<file path="src/rtl/npu_pkg.sv">
// Shared constants for the NPU core datapath.
//   NUM_COLS/PSUM_BW : PSUM row geometry from pe_array
//   OUT_BW           : quantized output byte width
//   MULT_BW/SHIFT_BW : requant multiplier / shift widths
//   ADDR_OUT         : output byte address width (HWC)
//   SAT_MAX/SAT_MIN  : signed 8-bit saturation bounds
//   ctrl_state_t     : drain controller FSM encoding
package npu_pkg;

  localparam int unsigned NUM_COLS = 32;
  localparam int unsigned PSUM_BW  = 32;
  localparam int unsigned OUT_BW   = 8;
  localparam int unsigned MULT_BW  = 16;
  localparam int unsigned SHIFT_BW = 5;
  localparam int unsigned ADDR_OUT = 16;

  // Product of signed PSUM and zero-extended multiplier fits exactly in 48 bits;
  // two guard bits absorb the rounding add and the zero-point add.
  localparam int unsigned PROD_BW = PSUM_BW + MULT_BW;
  localparam int unsigned ACC_BW  = PROD_BW + 2;

  localparam int SAT_MAX = 127;
  localparam int SAT_MIN = -128;

  typedef enum logic [2:0] {
    IDLE,
    WAIT_ROW,
    SERIAL,
    FLUSH,
    DONE
  } ctrl_state_t;

endpackage

</file>
<file path="src/rtl/psum_out_ctrlr_requant_pipe.sv">
// requant_pipe: 3-stage PSUM -> int8 requantization with valid/stall.
//   S1: p = psum * mult (signed x unsigned, 48-bit)
//   S2: rounding arithmetic shift, optional ReLU, zero-point add
//   S3: saturate to [-128,127] into the output register
// Ports:
//   clk, resetn (sync, active-high)
//   in_valid/in_ready, in_psum, in_addr, in_last : issue side
//   mult, shift, zp, relu_en                     : requant config (held stable)
//   out_valid/out_ready, out_data, out_addr, out_last : byte side
//   drained : no work upstream of the output register and the output
//             register is empty or handing off this cycle
module requant_pipe
  import npu_pkg::*;
(
  input  logic                clk,
  input  logic                resetn,
  input  logic                in_valid,
  output logic                in_ready,
  input  logic [PSUM_BW-1:0]  in_psum,
  input  logic [ADDR_OUT-1:0] in_addr,
  input  logic                in_last,
  input  logic [MULT_BW-1:0]  mult,
  input  logic [SHIFT_BW-1:0] shift,
  input  logic [OUT_BW-1:0]   zp,
  input  logic                relu_en,
  output logic                out_valid,
  input  logic                out_ready,
  output logic [OUT_BW-1:0]   out_data,
  output logic [ADDR_OUT-1:0] out_addr,
  output logic                out_last,
  output logic                drained
);

  localparam logic signed [ACC_BW-1:0] SAT_HI = ACC_BW'(SAT_MAX);
  localparam logic signed [ACC_BW-1:0] SAT_LO = ACC_BW'(SAT_MIN);

  logic                       s1_v, s2_v;
  logic signed [PROD_BW-1:0]  s1_p;
  logic signed [ACC_BW-1:0]   s2_r;
  logic [ADDR_OUT-1:0]        s1_a, s2_a;
  logic                       s1_l, s2_l;

  logic adv1, adv2, adv3;
  assign adv3     = !out_valid || out_ready;
  assign adv2     = !s2_v || adv3;
  assign adv1     = !s1_v || adv2;
  assign in_ready = adv1;
  assign drained  = !s1_v && !s2_v && adv3;

  logic signed [PROD_BW-1:0] prod_c;
  logic signed [ACC_BW-1:0]  p_ext, rnd, sum, shifted, relu_v, zp_ext, r_c;
  logic [OUT_BW-1:0]         sat_c;

  always_comb begin
    prod_c  = $signed({{MULT_BW{in_psum[PSUM_BW-1]}}, in_psum}) *
              $signed({{PSUM_BW{1'b0}}, mult});
    p_ext   = $signed({{(ACC_BW-PROD_BW){s1_p[PROD_BW-1]}}, s1_p});
    // Half-LSB rounding term; zero when no shift is requested so r = p.
    rnd     = (shift == '0) ? '0 : (ACC_BW'(1) <<< (shift - SHIFT_BW'(1)));
    sum     = p_ext + rnd;
    shifted = sum >>> shift;
    relu_v  = (relu_en && shifted[ACC_BW-1]) ? '0 : shifted;
    zp_ext  = $signed({{(ACC_BW-OUT_BW){zp[OUT_BW-1]}}, zp});
    r_c     = relu_v + zp_ext;
    if (s2_r > SAT_HI)      sat_c = OUT_BW'(SAT_MAX);
    else if (s2_r < SAT_LO) sat_c = OUT_BW'(SAT_MIN);
    else                    sat_c = s2_r[OUT_BW-1:0];
  end

  always_ff @(posedge clk) begin
    if (resetn) begin
      s1_v      <= 1'b0;
      s1_p      <= '0;
      s1_a      <= '0;
      s1_l      <= 1'b0;
      s2_v      <= 1'b0;
      s2_r      <= '0;
      s2_a      <= '0;
      s2_l      <= 1'b0;
      out_valid <= 1'b0;
      out_data  <= '0;
      out_addr  <= '0;
      out_last  <= 1'b0;
    end else begin
      if (adv1) begin
        s1_v <= in_valid;
        if (in_valid) begin
          s1_p <= prod_c;
          s1_a <= in_addr;
          s1_l <= in_last;
        end
      end
      if (adv2) begin
        s2_v <= s1_v;
        if (s1_v) begin
          s2_r <= r_c;
          s2_a <= s1_a;
          s2_l <= s1_l;
        end
      end
      if (adv3) begin
        out_valid <= s2_v;
        if (s2_v) begin
          out_data <= sat_c;
          out_addr <= s2_a;
          out_last <= s2_l;
        end
      end
    end
  end

endmodule

</file>
<file path="src/rtl/psum_out_ctrlr.sv">
// psum_out_ctrlr: drain side of the core. Accepts one 32-lane PSUM row per
// handshake (oc outer, h inner), requantizes lanes 0..IMG_W-1 to int8 and
// streams them out with HWC byte addresses (h*IMG_W + w)*OC + oc.
// Ports:
//   clk, resetn (sync, active-high), start (config latch pulse)
//   OC, IMG_H, IMG_W, quant_mult, quant_shift, quant_zp, relu_en : tile config
//   psum_valid/psum_ready, psum_rows : PSUM row input
//   out_valid/out_ready, out_data, out_addr, out_last : byte stream
//   busy : start..done, done : one-cycle completion pulse
module psum_out_ctrlr
  import npu_pkg::*;
(
  input  logic                        clk,
  input  logic                        resetn,
  input  logic                        start,
  input  logic [7:0]                  OC,
  input  logic [5:0]                  IMG_H,
  input  logic [5:0]                  IMG_W,
  input  logic [MULT_BW-1:0]          quant_mult,
  input  logic [SHIFT_BW-1:0]         quant_shift,
  input  logic [OUT_BW-1:0]           quant_zp,
  input  logic                        relu_en,
  input  logic                        psum_valid,
  output logic                        psum_ready,
  input  logic [NUM_COLS*PSUM_BW-1:0] psum_rows,
  output logic                        out_valid,
  input  logic                        out_ready,
  output logic [OUT_BW-1:0]           out_data,
  output logic [ADDR_OUT-1:0]         out_addr,
  output logic                        out_last,
  output logic                        busy,
  output logic                        done
);

  localparam int unsigned LANE_BW = $clog2(NUM_COLS);

  ctrl_state_t         state;
  logic [7:0]          cfg_oc;
  logic [5:0]          cfg_h, cfg_w;
  logic [MULT_BW-1:0]  cfg_mult;
  logic [SHIFT_BW-1:0] cfg_shift;
  logic [OUT_BW-1:0]   cfg_zp;
  logic                cfg_relu;

  logic [7:0]          oc_cnt;
  logic [5:0]          h_cnt;
  logic [LANE_BW-1:0]  lane;
  logic [PSUM_BW-1:0]  hold [NUM_COLS];

  logic                issue_valid, issue_ready, issue_fire;
  logic                last_lane, last_h, last_oc;
  logic [ADDR_OUT-1:0] issue_addr;
  logic                drained;

  always_comb begin
    issue_valid = (state == SERIAL);
    issue_fire  = issue_valid && issue_ready;
    last_lane   = (6'(lane) == cfg_w - 6'd1);
    last_h      = (h_cnt == cfg_h - 6'd1);
    last_oc     = (oc_cnt == cfg_oc - 8'd1);
    issue_addr  = (ADDR_OUT'(h_cnt) * ADDR_OUT'(cfg_w) + ADDR_OUT'(lane)) * ADDR_OUT'(cfg_oc)
                  + ADDR_OUT'(oc_cnt);
  end

  requant_pipe u_requant (
    .clk       (clk),
    .resetn    (resetn),
    .in_valid  (issue_valid),
    .in_ready  (issue_ready),
    .in_psum   (hold[lane]),
    .in_addr   (issue_addr),
    .in_last   (last_lane && last_h && last_oc),
    .mult      (cfg_mult),
    .shift     (cfg_shift),
    .zp        (cfg_zp),
    .relu_en   (cfg_relu),
    .out_valid (out_valid),
    .out_ready (out_ready),
    .out_data  (out_data),
    .out_addr  (out_addr),
    .out_last  (out_last),
    .drained   (drained)
  );

  always_ff @(posedge clk) begin
    if (resetn) begin
      state      <= IDLE;
      psum_ready <= 1'b0;
      busy       <= 1'b0;
      done       <= 1'b0;
      cfg_oc     <= '0;
      cfg_h      <= '0;
      cfg_w      <= '0;
      cfg_mult   <= '0;
      cfg_shift  <= '0;
      cfg_zp     <= '0;
      cfg_relu   <= 1'b0;
      oc_cnt     <= '0;
      h_cnt      <= '0;
      lane       <= '0;
      for (int unsigned i = 0; i < NUM_COLS; i++) hold[i] <= '0;
    end else begin
      done <= 1'b0;
      case (state)
        IDLE: begin
          if (start) begin
            cfg_oc    <= OC;
            cfg_h     <= IMG_H;
            cfg_w     <= IMG_W;
            cfg_mult  <= quant_mult;
            cfg_shift <= quant_shift;
            cfg_zp    <= quant_zp;
            cfg_relu  <= relu_en;
            oc_cnt    <= '0;
            h_cnt     <= '0;
            lane      <= '0;
            busy      <= 1'b1;
            if (OC == '0 || IMG_H == '0 || IMG_W == '0) begin
              state <= DONE;
              done  <= 1'b1;
            end else begin
              state      <= WAIT_ROW;
              psum_ready <= 1'b1;
            end
          end
        end
        WAIT_ROW: begin
          if (psum_valid && psum_ready) begin
            for (int unsigned i = 0; i < NUM_COLS; i++)
              hold[i] <= psum_rows[i*PSUM_BW +: PSUM_BW];
            lane       <= '0;
            psum_ready <= 1'b0;
            state      <= SERIAL;
          end
        end
        SERIAL: begin
          if (issue_fire) begin
            if (last_lane) begin
              lane <= '0;
              if (last_h) begin
                h_cnt <= '0;
                if (last_oc) begin
                  state <= FLUSH;
                end else begin
                  oc_cnt     <= oc_cnt + 8'd1;
                  state      <= WAIT_ROW;
                  psum_ready <= 1'b1;
                end
              end else begin
                h_cnt      <= h_cnt + 6'd1;
                state      <= WAIT_ROW;
                psum_ready <= 1'b1;
              end
            end else begin
              lane <= lane + LANE_BW'(1);
            end
          end
        end
        FLUSH: begin
          // drained includes the final byte handing off this cycle, so done
          // follows directly behind the last byte.
          if (drained) begin
            state <= DONE;
            done  <= 1'b1;
          end
        end
        DONE: begin
          busy  <= 1'b0;
          state <= IDLE;
        end
        default: state <= IDLE;
      endcase
    end
  end

endmodule

</file>
<file path="config.mk">
export PLATFORM = ihp-sg13g2
export DESIGN_NAME = psum_out_ctrlr
export DESIGN_NICKNAME = d
export VERILOG_FILES = /design/src/rtl/npu_pkg.sv /design/src/rtl/psum_out_ctrlr_requant_pipe.sv /design/src/rtl/psum_out_ctrlr.sv
export SDC_FILE = /design/constraint.sdc
export NUM_CORES = 2
export LEC_CHECK = 0
export ABC_AREA = 1
export BUFFER_PORTS_ARGS = -buffer_cell sg13g2_buf_2
export CORE_MARGIN = 20
export CORE_UTILIZATION = 50
export CTS_CLUSTER_DIAMETER = 60
export DETAILED_ROUTE_END_ITERATION = 8
export GPL_ROUTABILITY_DRIVEN = 1
export PLACE_DENSITY_LB_ADDON = 0.3
export RECOVER_POWER = 25
export SETUP_SLACK_MARGIN = 0.1
export SLEW_MARGIN = 0
export SYNTH_ARGS = -nofsm -noshare
export SYNTH_HDL_FRONTEND = slang
export SYNTH_SLANG_ARGS = --single-unit
</file>
<file path="constraint.sdc">
create_clock -name clk -period 7.35 [get_ports clk]
set_input_delay 0.3675 -clock clk [delete_from_list [all_inputs] [get_ports clk]]
set_output_delay 0.3675 -clock clk [all_outputs]
set_load 0.1 [all_outputs]
</file>
### Word-level counts from Yosys, hierarchy flattened

Memories as Yosys holds them, arrays and structs flattened. A register that Yosys moved wholly into a read port is not among the register bits.
Index checks and enable logic that the tools add are counted.

| word-level totals | value |
|---|---|
| register bits | 235 |
| RAM bits | 1,024 |
| input port bits | 1,079 |
| output and inout bits | 29 |
| word-level logic and storage cells | 209 |
| memories | 1 |

Memory list:

| name | words | width | rd ports | clocked after memory_dff | wr ports | RTL line | text |
|---|---|---|---|---|---|---|---|
| hold | 32 | 32 | 1 | 1 | 32 | psum_out_ctrlr.sv:48 | `logic [PSUM_BW-1:0] hold [NUM_COLS];` |

| cells by class | value |
|---|---|
| add/sub/neg operators | 11 |
| $mul | 3 |
| magnitude comparators | 2 |
| eq/ne operators | 16 |
| shift operators | 2 |
| muxes and demuxes | 83 |
| bitwise logic cells | 32 |
| reduce and logical (&&, ||, !) cells | 33 |

Operator list:

| operator | count |
|---|---|
| $mux W32 | 32 |
| $mux W50 | 2 |
| $mux W8 | 7 |
| $add A48 B50 Y50 | 1 |
| $add A50 B8 Y50 | 1 |
| $gt A50 B8 Y1 const B | 1 |
| $lt A50 B8 Y1 const B | 1 |
| $sshl A1 B5 Y50 const A | 1 |
| $sshr A50 B5 Y50 | 1 |
| $mul A32 B17 Y48 | 1 |
| $or A1 B1 Y1 | 32 |
| $mux W5 | 6 |
| $mux W6 | 4 |
| $mux W3 | 7 |
| $mux W1 | 17 |
| $add A16 B8 Y16 | 1 |
| $mul A13 B8 Y16 | 1 |
| $ne A2 B2 Y1 const B | 8 |
| $pmux W8 S2 | 1 |
| $pmux W5 S3 | 1 |
| $add A12 B5 Y13 | 1 |
| $logic_not A6 Y1 | 2 |
| $mul A6 B6 Y12 | 1 |
| $pmux W3 S4 | 1 |
| other kinds (30) | 51 |

### Logic depth before layout (Yosys ltp)

| logic depth | value |
|---|---|
| depth in word-level cells | 9 |
| mapped depth | 88 |

### Hierarchy

Synthesis repeated with hierarchy kept, for this count alone.

| unflattened totals | value |
|---|---|
| cell total of the unflattened synthesis | 12,967 |
| area, all modules | 166,658.2 um2 |

Modules (own cells, without submodules):

| module | times used | cells each | area an instance (um2) |
|---|---|---|---|
| psum_out_ctrlr | 1 | 7,550 | 107,194.8 |
| requant_pipe | 1 | 5,417 | 59,463.4 |

### Worst setup path before layout

No wires, ideal clock.

| timing | value |
|---|---|
| kind | register to register |
| start | reg (tool-made name) |
| end | reg u_requant.s1_p[47] |
| library setup time | 0.122 ns |
| arrival time | 5.227 ns |
| data required time | 7.228 ns |
| slack | 2.000 ns |
| cell stages (with the launch flop) | 68 |
| cell sequence | dfrbpq_1 -> buf_16 -> inv_8 -> buf_16 -> buf_16 -> buf_16 -> buf_8 -> buf_8 -> o21ai_1 -> a21oi_1 -> o21ai_1 -> nand3_1 -> nand3_1 -> nand2_2 -> buf_8 -> buf_8 -> nor2_2 -> xor2_1 -> [32 not listed] -> nand2_2 -> nand2_2 -> nand2_2 -> nand2_2 -> nand2_2 -> nand2_1 -> nand2_2 -> nand2_2 -> nand2_2 -> nand2_2 -> nand2_2 -> nand2_2 -> nand2_2 -> nand3_1 -> nand2_2 -> nor2_1 -> nor2_2 -> a21oi_1 |

RTL lines:

| item | RTL line | text |
|---|---|---|
| to (signal assigned) | psum_out_ctrlr_requant_pipe.sv:88 | `s1_p <= prod_c;` |
| to (decl) | psum_out_ctrlr_requant_pipe.sv:38 | `logic signed [PROD_BW-1:0] s1_p;` |

==> metrics list <==
- Worst hold path class: in2reg
- Min Clock Period, post-route: 6650 ps
- Leakage: 8910 nW
- The total count of max-transition violations in the final report was 0.
- TritonCTS built the clock tree.
- In this run the most critical hold path is launched from psum_rows[726].
- Proportion of power drawn by combinational gates: 0.348
* CP most frequent cell: nand2_2
* Number of search-and-repair iterations in the first detailed-routing pass: 8
- For this run, design rule violations remaining after detail routing come to 0.
- End of the worst hold path: hold[22][22]
- The die is 617 um tall.
* Num ports: 1108
* Status: finished, violations left
- Internal cell power: 19.2 mW
- Entering global routing, the biggest net connects 17 pins.
* R2R Setup Slk: 700 ps
- On the final layout, the worst hold slack is 135 ps.
* Most frequently used flop master after synthesis: dfrbpq_1
* Clock power frac: 0.276
- IR analysis of the VDD net gives a maximum drop of 11.2 mV.
* Failing checks: fanout limit
- Arrival time at the worst endpoint: 6980 ps
- Of the cells placed in the final design, the portion with a size suffix greater than 1 is 0.0997.
- Critical path launch point type: flop
- Part of the Yosys area used for sequential elements: 0.372
- Averaged over all synthesized cells, the footprint is 13.2 um^2.
- Synthesis inferred 1263 register bits.
- Wirelength per Cell: 31.5 um
* Std-Cell Rows: 151
- Unique masters post-synth: 40
* Vias: 97900
* Worst R2R Path Depth: 65
* End of the worst register-to-register path: u_requant.s1_p[47]
* Total routing usage reported by global routing: 0.166
* Wire length of the first global-routing pass: 726000 um
- Tap Count: 0
- Capturing element type of the critical path: flop
- Net Sw Power: 8.94 mW
* Relative max-transition margin: 0.517
- H-tree level count: 5
- Violation count after the first detailed-routing iteration: 7943
* Final non-filler cell total: 16300
* Initial antenna violation count: 25
* Port Buf Inserts: 1107
- Power per Cell Area: 135 mW/mm^2
* Num CTS Buffers: 231
* Initial core utilization: 0.506
* Via density: 6.02
- The final hold violation count came to 0.
- Dpl cells: 15100
- Of the total power, the share spent switching nets is 0.317.
- CTS saw 1263 sinks.
* Pins over their fanout limit: 1
- For this block, the routed nets add up to 513000 um of wire.
- Setup CP Type: reg2reg
- For this run, the number of Yosys warnings is 1.
- Once detail routing completed, the nets flagged for antenna violations numbered 0.
- The area growth from synthesis to layout is 25.5%.
* Highest net fanout along the worst path: 8
- The longest clock path from root to sink contains 4 buffers.
- The via count of the first global-routing pass was 93800.
- Portion of total power attributed to sequential cells: 0.376
- Clk Latency, worst-skew pair: 470 ps
- Post-layout worst setup margin: 697 ps
- After synthesis the cells add up to 0.166 mm^2.
* Filler Cells Inserted: 16700
* Post-DP HPWL: 392000 um
* Die Footprint: 0.381 mm^2
- Worst slack at placement: 545 ps
- Max stage delay cell, worst path: dfrbpq_2
- The core region is 0.329 mm^2.
- Derived from the worst setup path, the maximum achievable clock frequency is 0.150 GHz.
- STA puts the critical path data required time at 7680 ps.
- Tcrit/Tclk final: 0.905
- Between clock sinks in the finished design, the worst skew comes to 24.3 ps.
- Width of the chip: 617 um
- In this design, the stage delay of the slowest critical-path cell is 270 ps.
- Clock-pin slew was measured on the worst setup and hold paths at 20 ps.
- Setup repair after global routing missed its margin: no
* Number of cells on the worst hold path: 3
* Buffer cell driving the clock tree root: buf_16
- Routability-driven placement finished with a final weighted congestion of 0.656.
- Syn Inst Count: 12600
- Congestion Overflow GR: 0
* Nets: 17300
- Total of max-cap violations: 0
* Post-Route Setup TNS: 0 ps
- For the pin with the worst max-slew slack, the measured transition is 1210 ps.
* Final count of negative-setup-slack endpoints: 0
-- power groups by stage --
stage | sequential (mW) | clock [mW] | combinational [mW]
floorplan | 10.5 | 0 | 7.44
global placement | 10.6 | 0 | 9.12
detailed placement | 10.7 | 0 | 9.25
CTS | 10.6 | 7.68 | 9.55
global route | 10.6 | 8.00 | 10.7
finish | 10.6 | 7.78 | 9.81
-- repair_timing --
action                     in CTS  in global routing
setup buffers                   0                  2
hold buffers                  769                 31
resized for setup               0                  6
setup endpoints to repair       0                  7
hold endpoints to repair      769                 31
-- metal layers --
layer | track usage | wire, um | vias up
Metal5 | 0.00177 | 2610 | -
Metal4 | 0.0458 | 62900 | 213
Metal3 | 0.258 | 218000 | 5399
Metal2 | 0.374 | 230000 | 44800
Metal1 | - | - | 47500
-- flip-flops by register name, summed over array words and instances, names as in the netlist, 3 cells and up, named ones only --
| register | cells |
|---|---|
| hold | 1024 |
| u_requant.s2_r | 49 |
| u_requant.s1_p | 48 |
| cfg_mult | 16 |
| u_requant.out_addr | 16 |
| u_requant.s1_a | 16 |
| u_requant.s2_a | 16 |
| cfg_oc | 8 |
| cfg_zp | 8 |
| oc_cnt | 8 |
| u_requant.out_data | 8 |
| cfg_h | 6 |
| cfg_w | 6 |
| h_cnt | 6 |
| cfg_shift | 5 |
| lane | 5 |
| state | 3 |
-- cell type report --
class                   instances  area (um^2)  area share
inverters                    1480         8130      0.0390
repair buffers               2957        30700       0.147
tie cells                    1263         9170      0.0439
multi-input cells            8984        86600       0.415
diodes                         13         70.8    0.000339
clock inverters                27          192    0.000921
flip-flops and latches       1263        61900       0.296
clock buffers                 273        12100      0.0578
-- placed cells by master (no fill, tap or decap), types with 2 or more instances in the layout --
| cell | instances |
|---|---|
| a21o_1 | 326 |
| a21oi_1 | 995 |
| a21oi_2 | 18 |
| a221oi_1 | 18 |
| a22oi_1 | 123 |
| and2_1 | 219 |
| and3_1 | 6 |
| antennanp | 13 |
| buf_1 | 1066 |
| buf_16 | 259 |
| buf_2 | 1091 |
| buf_8 | 14 |
| dfrbpq_1 | 1261 |
| dfrbpq_2 | 2 |
| dlygate4sd3_1 | 800 |
| inv_1 | 1471 |
| inv_2 | 26 |
| inv_4 | 7 |
| inv_8 | 3 |
| mux2_1 | 8 |
| nand2_1 | 1567 |
| nand2_2 | 158 |
| nand2b_1 | 307 |
| nand2b_2 | 9 |
| nand3_1 | 760 |
| nand3b_1 | 14 |
| nand4_1 | 17 |
| nor2_1 | 927 |
| nor2_2 | 22 |
| nor2b_1 | 161 |
| nor2b_2 | 7 |
| nor3_1 | 62 |
| nor3_2 | 3 |
| nor4_1 | 23 |
| o21ai_1 | 1845 |
| or2_1 | 32 |
| tiehi | 1263 |
| xnor2_1 | 573 |
| xor2_1 | 781 |
-- worst max-delay path by stage --
stage	from	end	slack (ps)	cells after the start
finish	flop	u_requant.s1_p[47]	700	65
global route	flop	u_requant.s1_p[47]	80	71
CTS	flop	u_requant.s1_p[47]	440	65
detailed placement	flop	u_requant.s1_p[47]	550	65
global placement	flop	u_requant.s1_p[47]	720	65
floorplan	flop	u_requant.s1_p[47]	2000	67
-- through the flow --
step	util	instance area, um^2	power [mW]
after floorplan	-	176000	17.9
after CTS	0.633	208000	27.8
after global placement	0.558	183000	19.8
after global routing	0.635	209000	29.4
final	0.635	209000	28.2
after detailed placement	0.558	183000	19.9
-- worst max-delay path, delay by kind of cell (launching register included) --
| family | cells | cell delay, ps |
|---|---|---|
| buffers and inverters | 7 | 1000 |
| and+or+nand+nor | 36 | 2260 |
| xor gates and xnor gates | 11 | 1690 |
| AOI/OAI and AO/OA | 11 | 1300 |
| DFF | 1 | 270 |
-- logic make-up after synthesis --
group           synth area share
mux                     0.000872
other cells            0.0000436
buf+inv                    0.108
simple gates               0.211
flops                      0.372
compound gates             0.191
xor+xnor                   0.118
-- synth_stat cells, drive strengths merged, types with 32 or more instances --
cell type,count,area share
inv,1480,0.049
a21oi,1013,0.056
xor2,781,0.068
or2,32,0.0017
xnor2,573,0.050
buf,874,0.059
o21ai,1845,0.10
and2,219,0.012
nor3,65,0.0037
dfrbpq,1263,0.37
nand2b,316,0.018
a22oi,123,0.0080
nand3,760,0.041
a21o,326,0.025
nor2b,168,0.0093
nor2,949,0.042
nand2,1725,0.079
No activity file was read; power rests on OpenSTA's default activity.
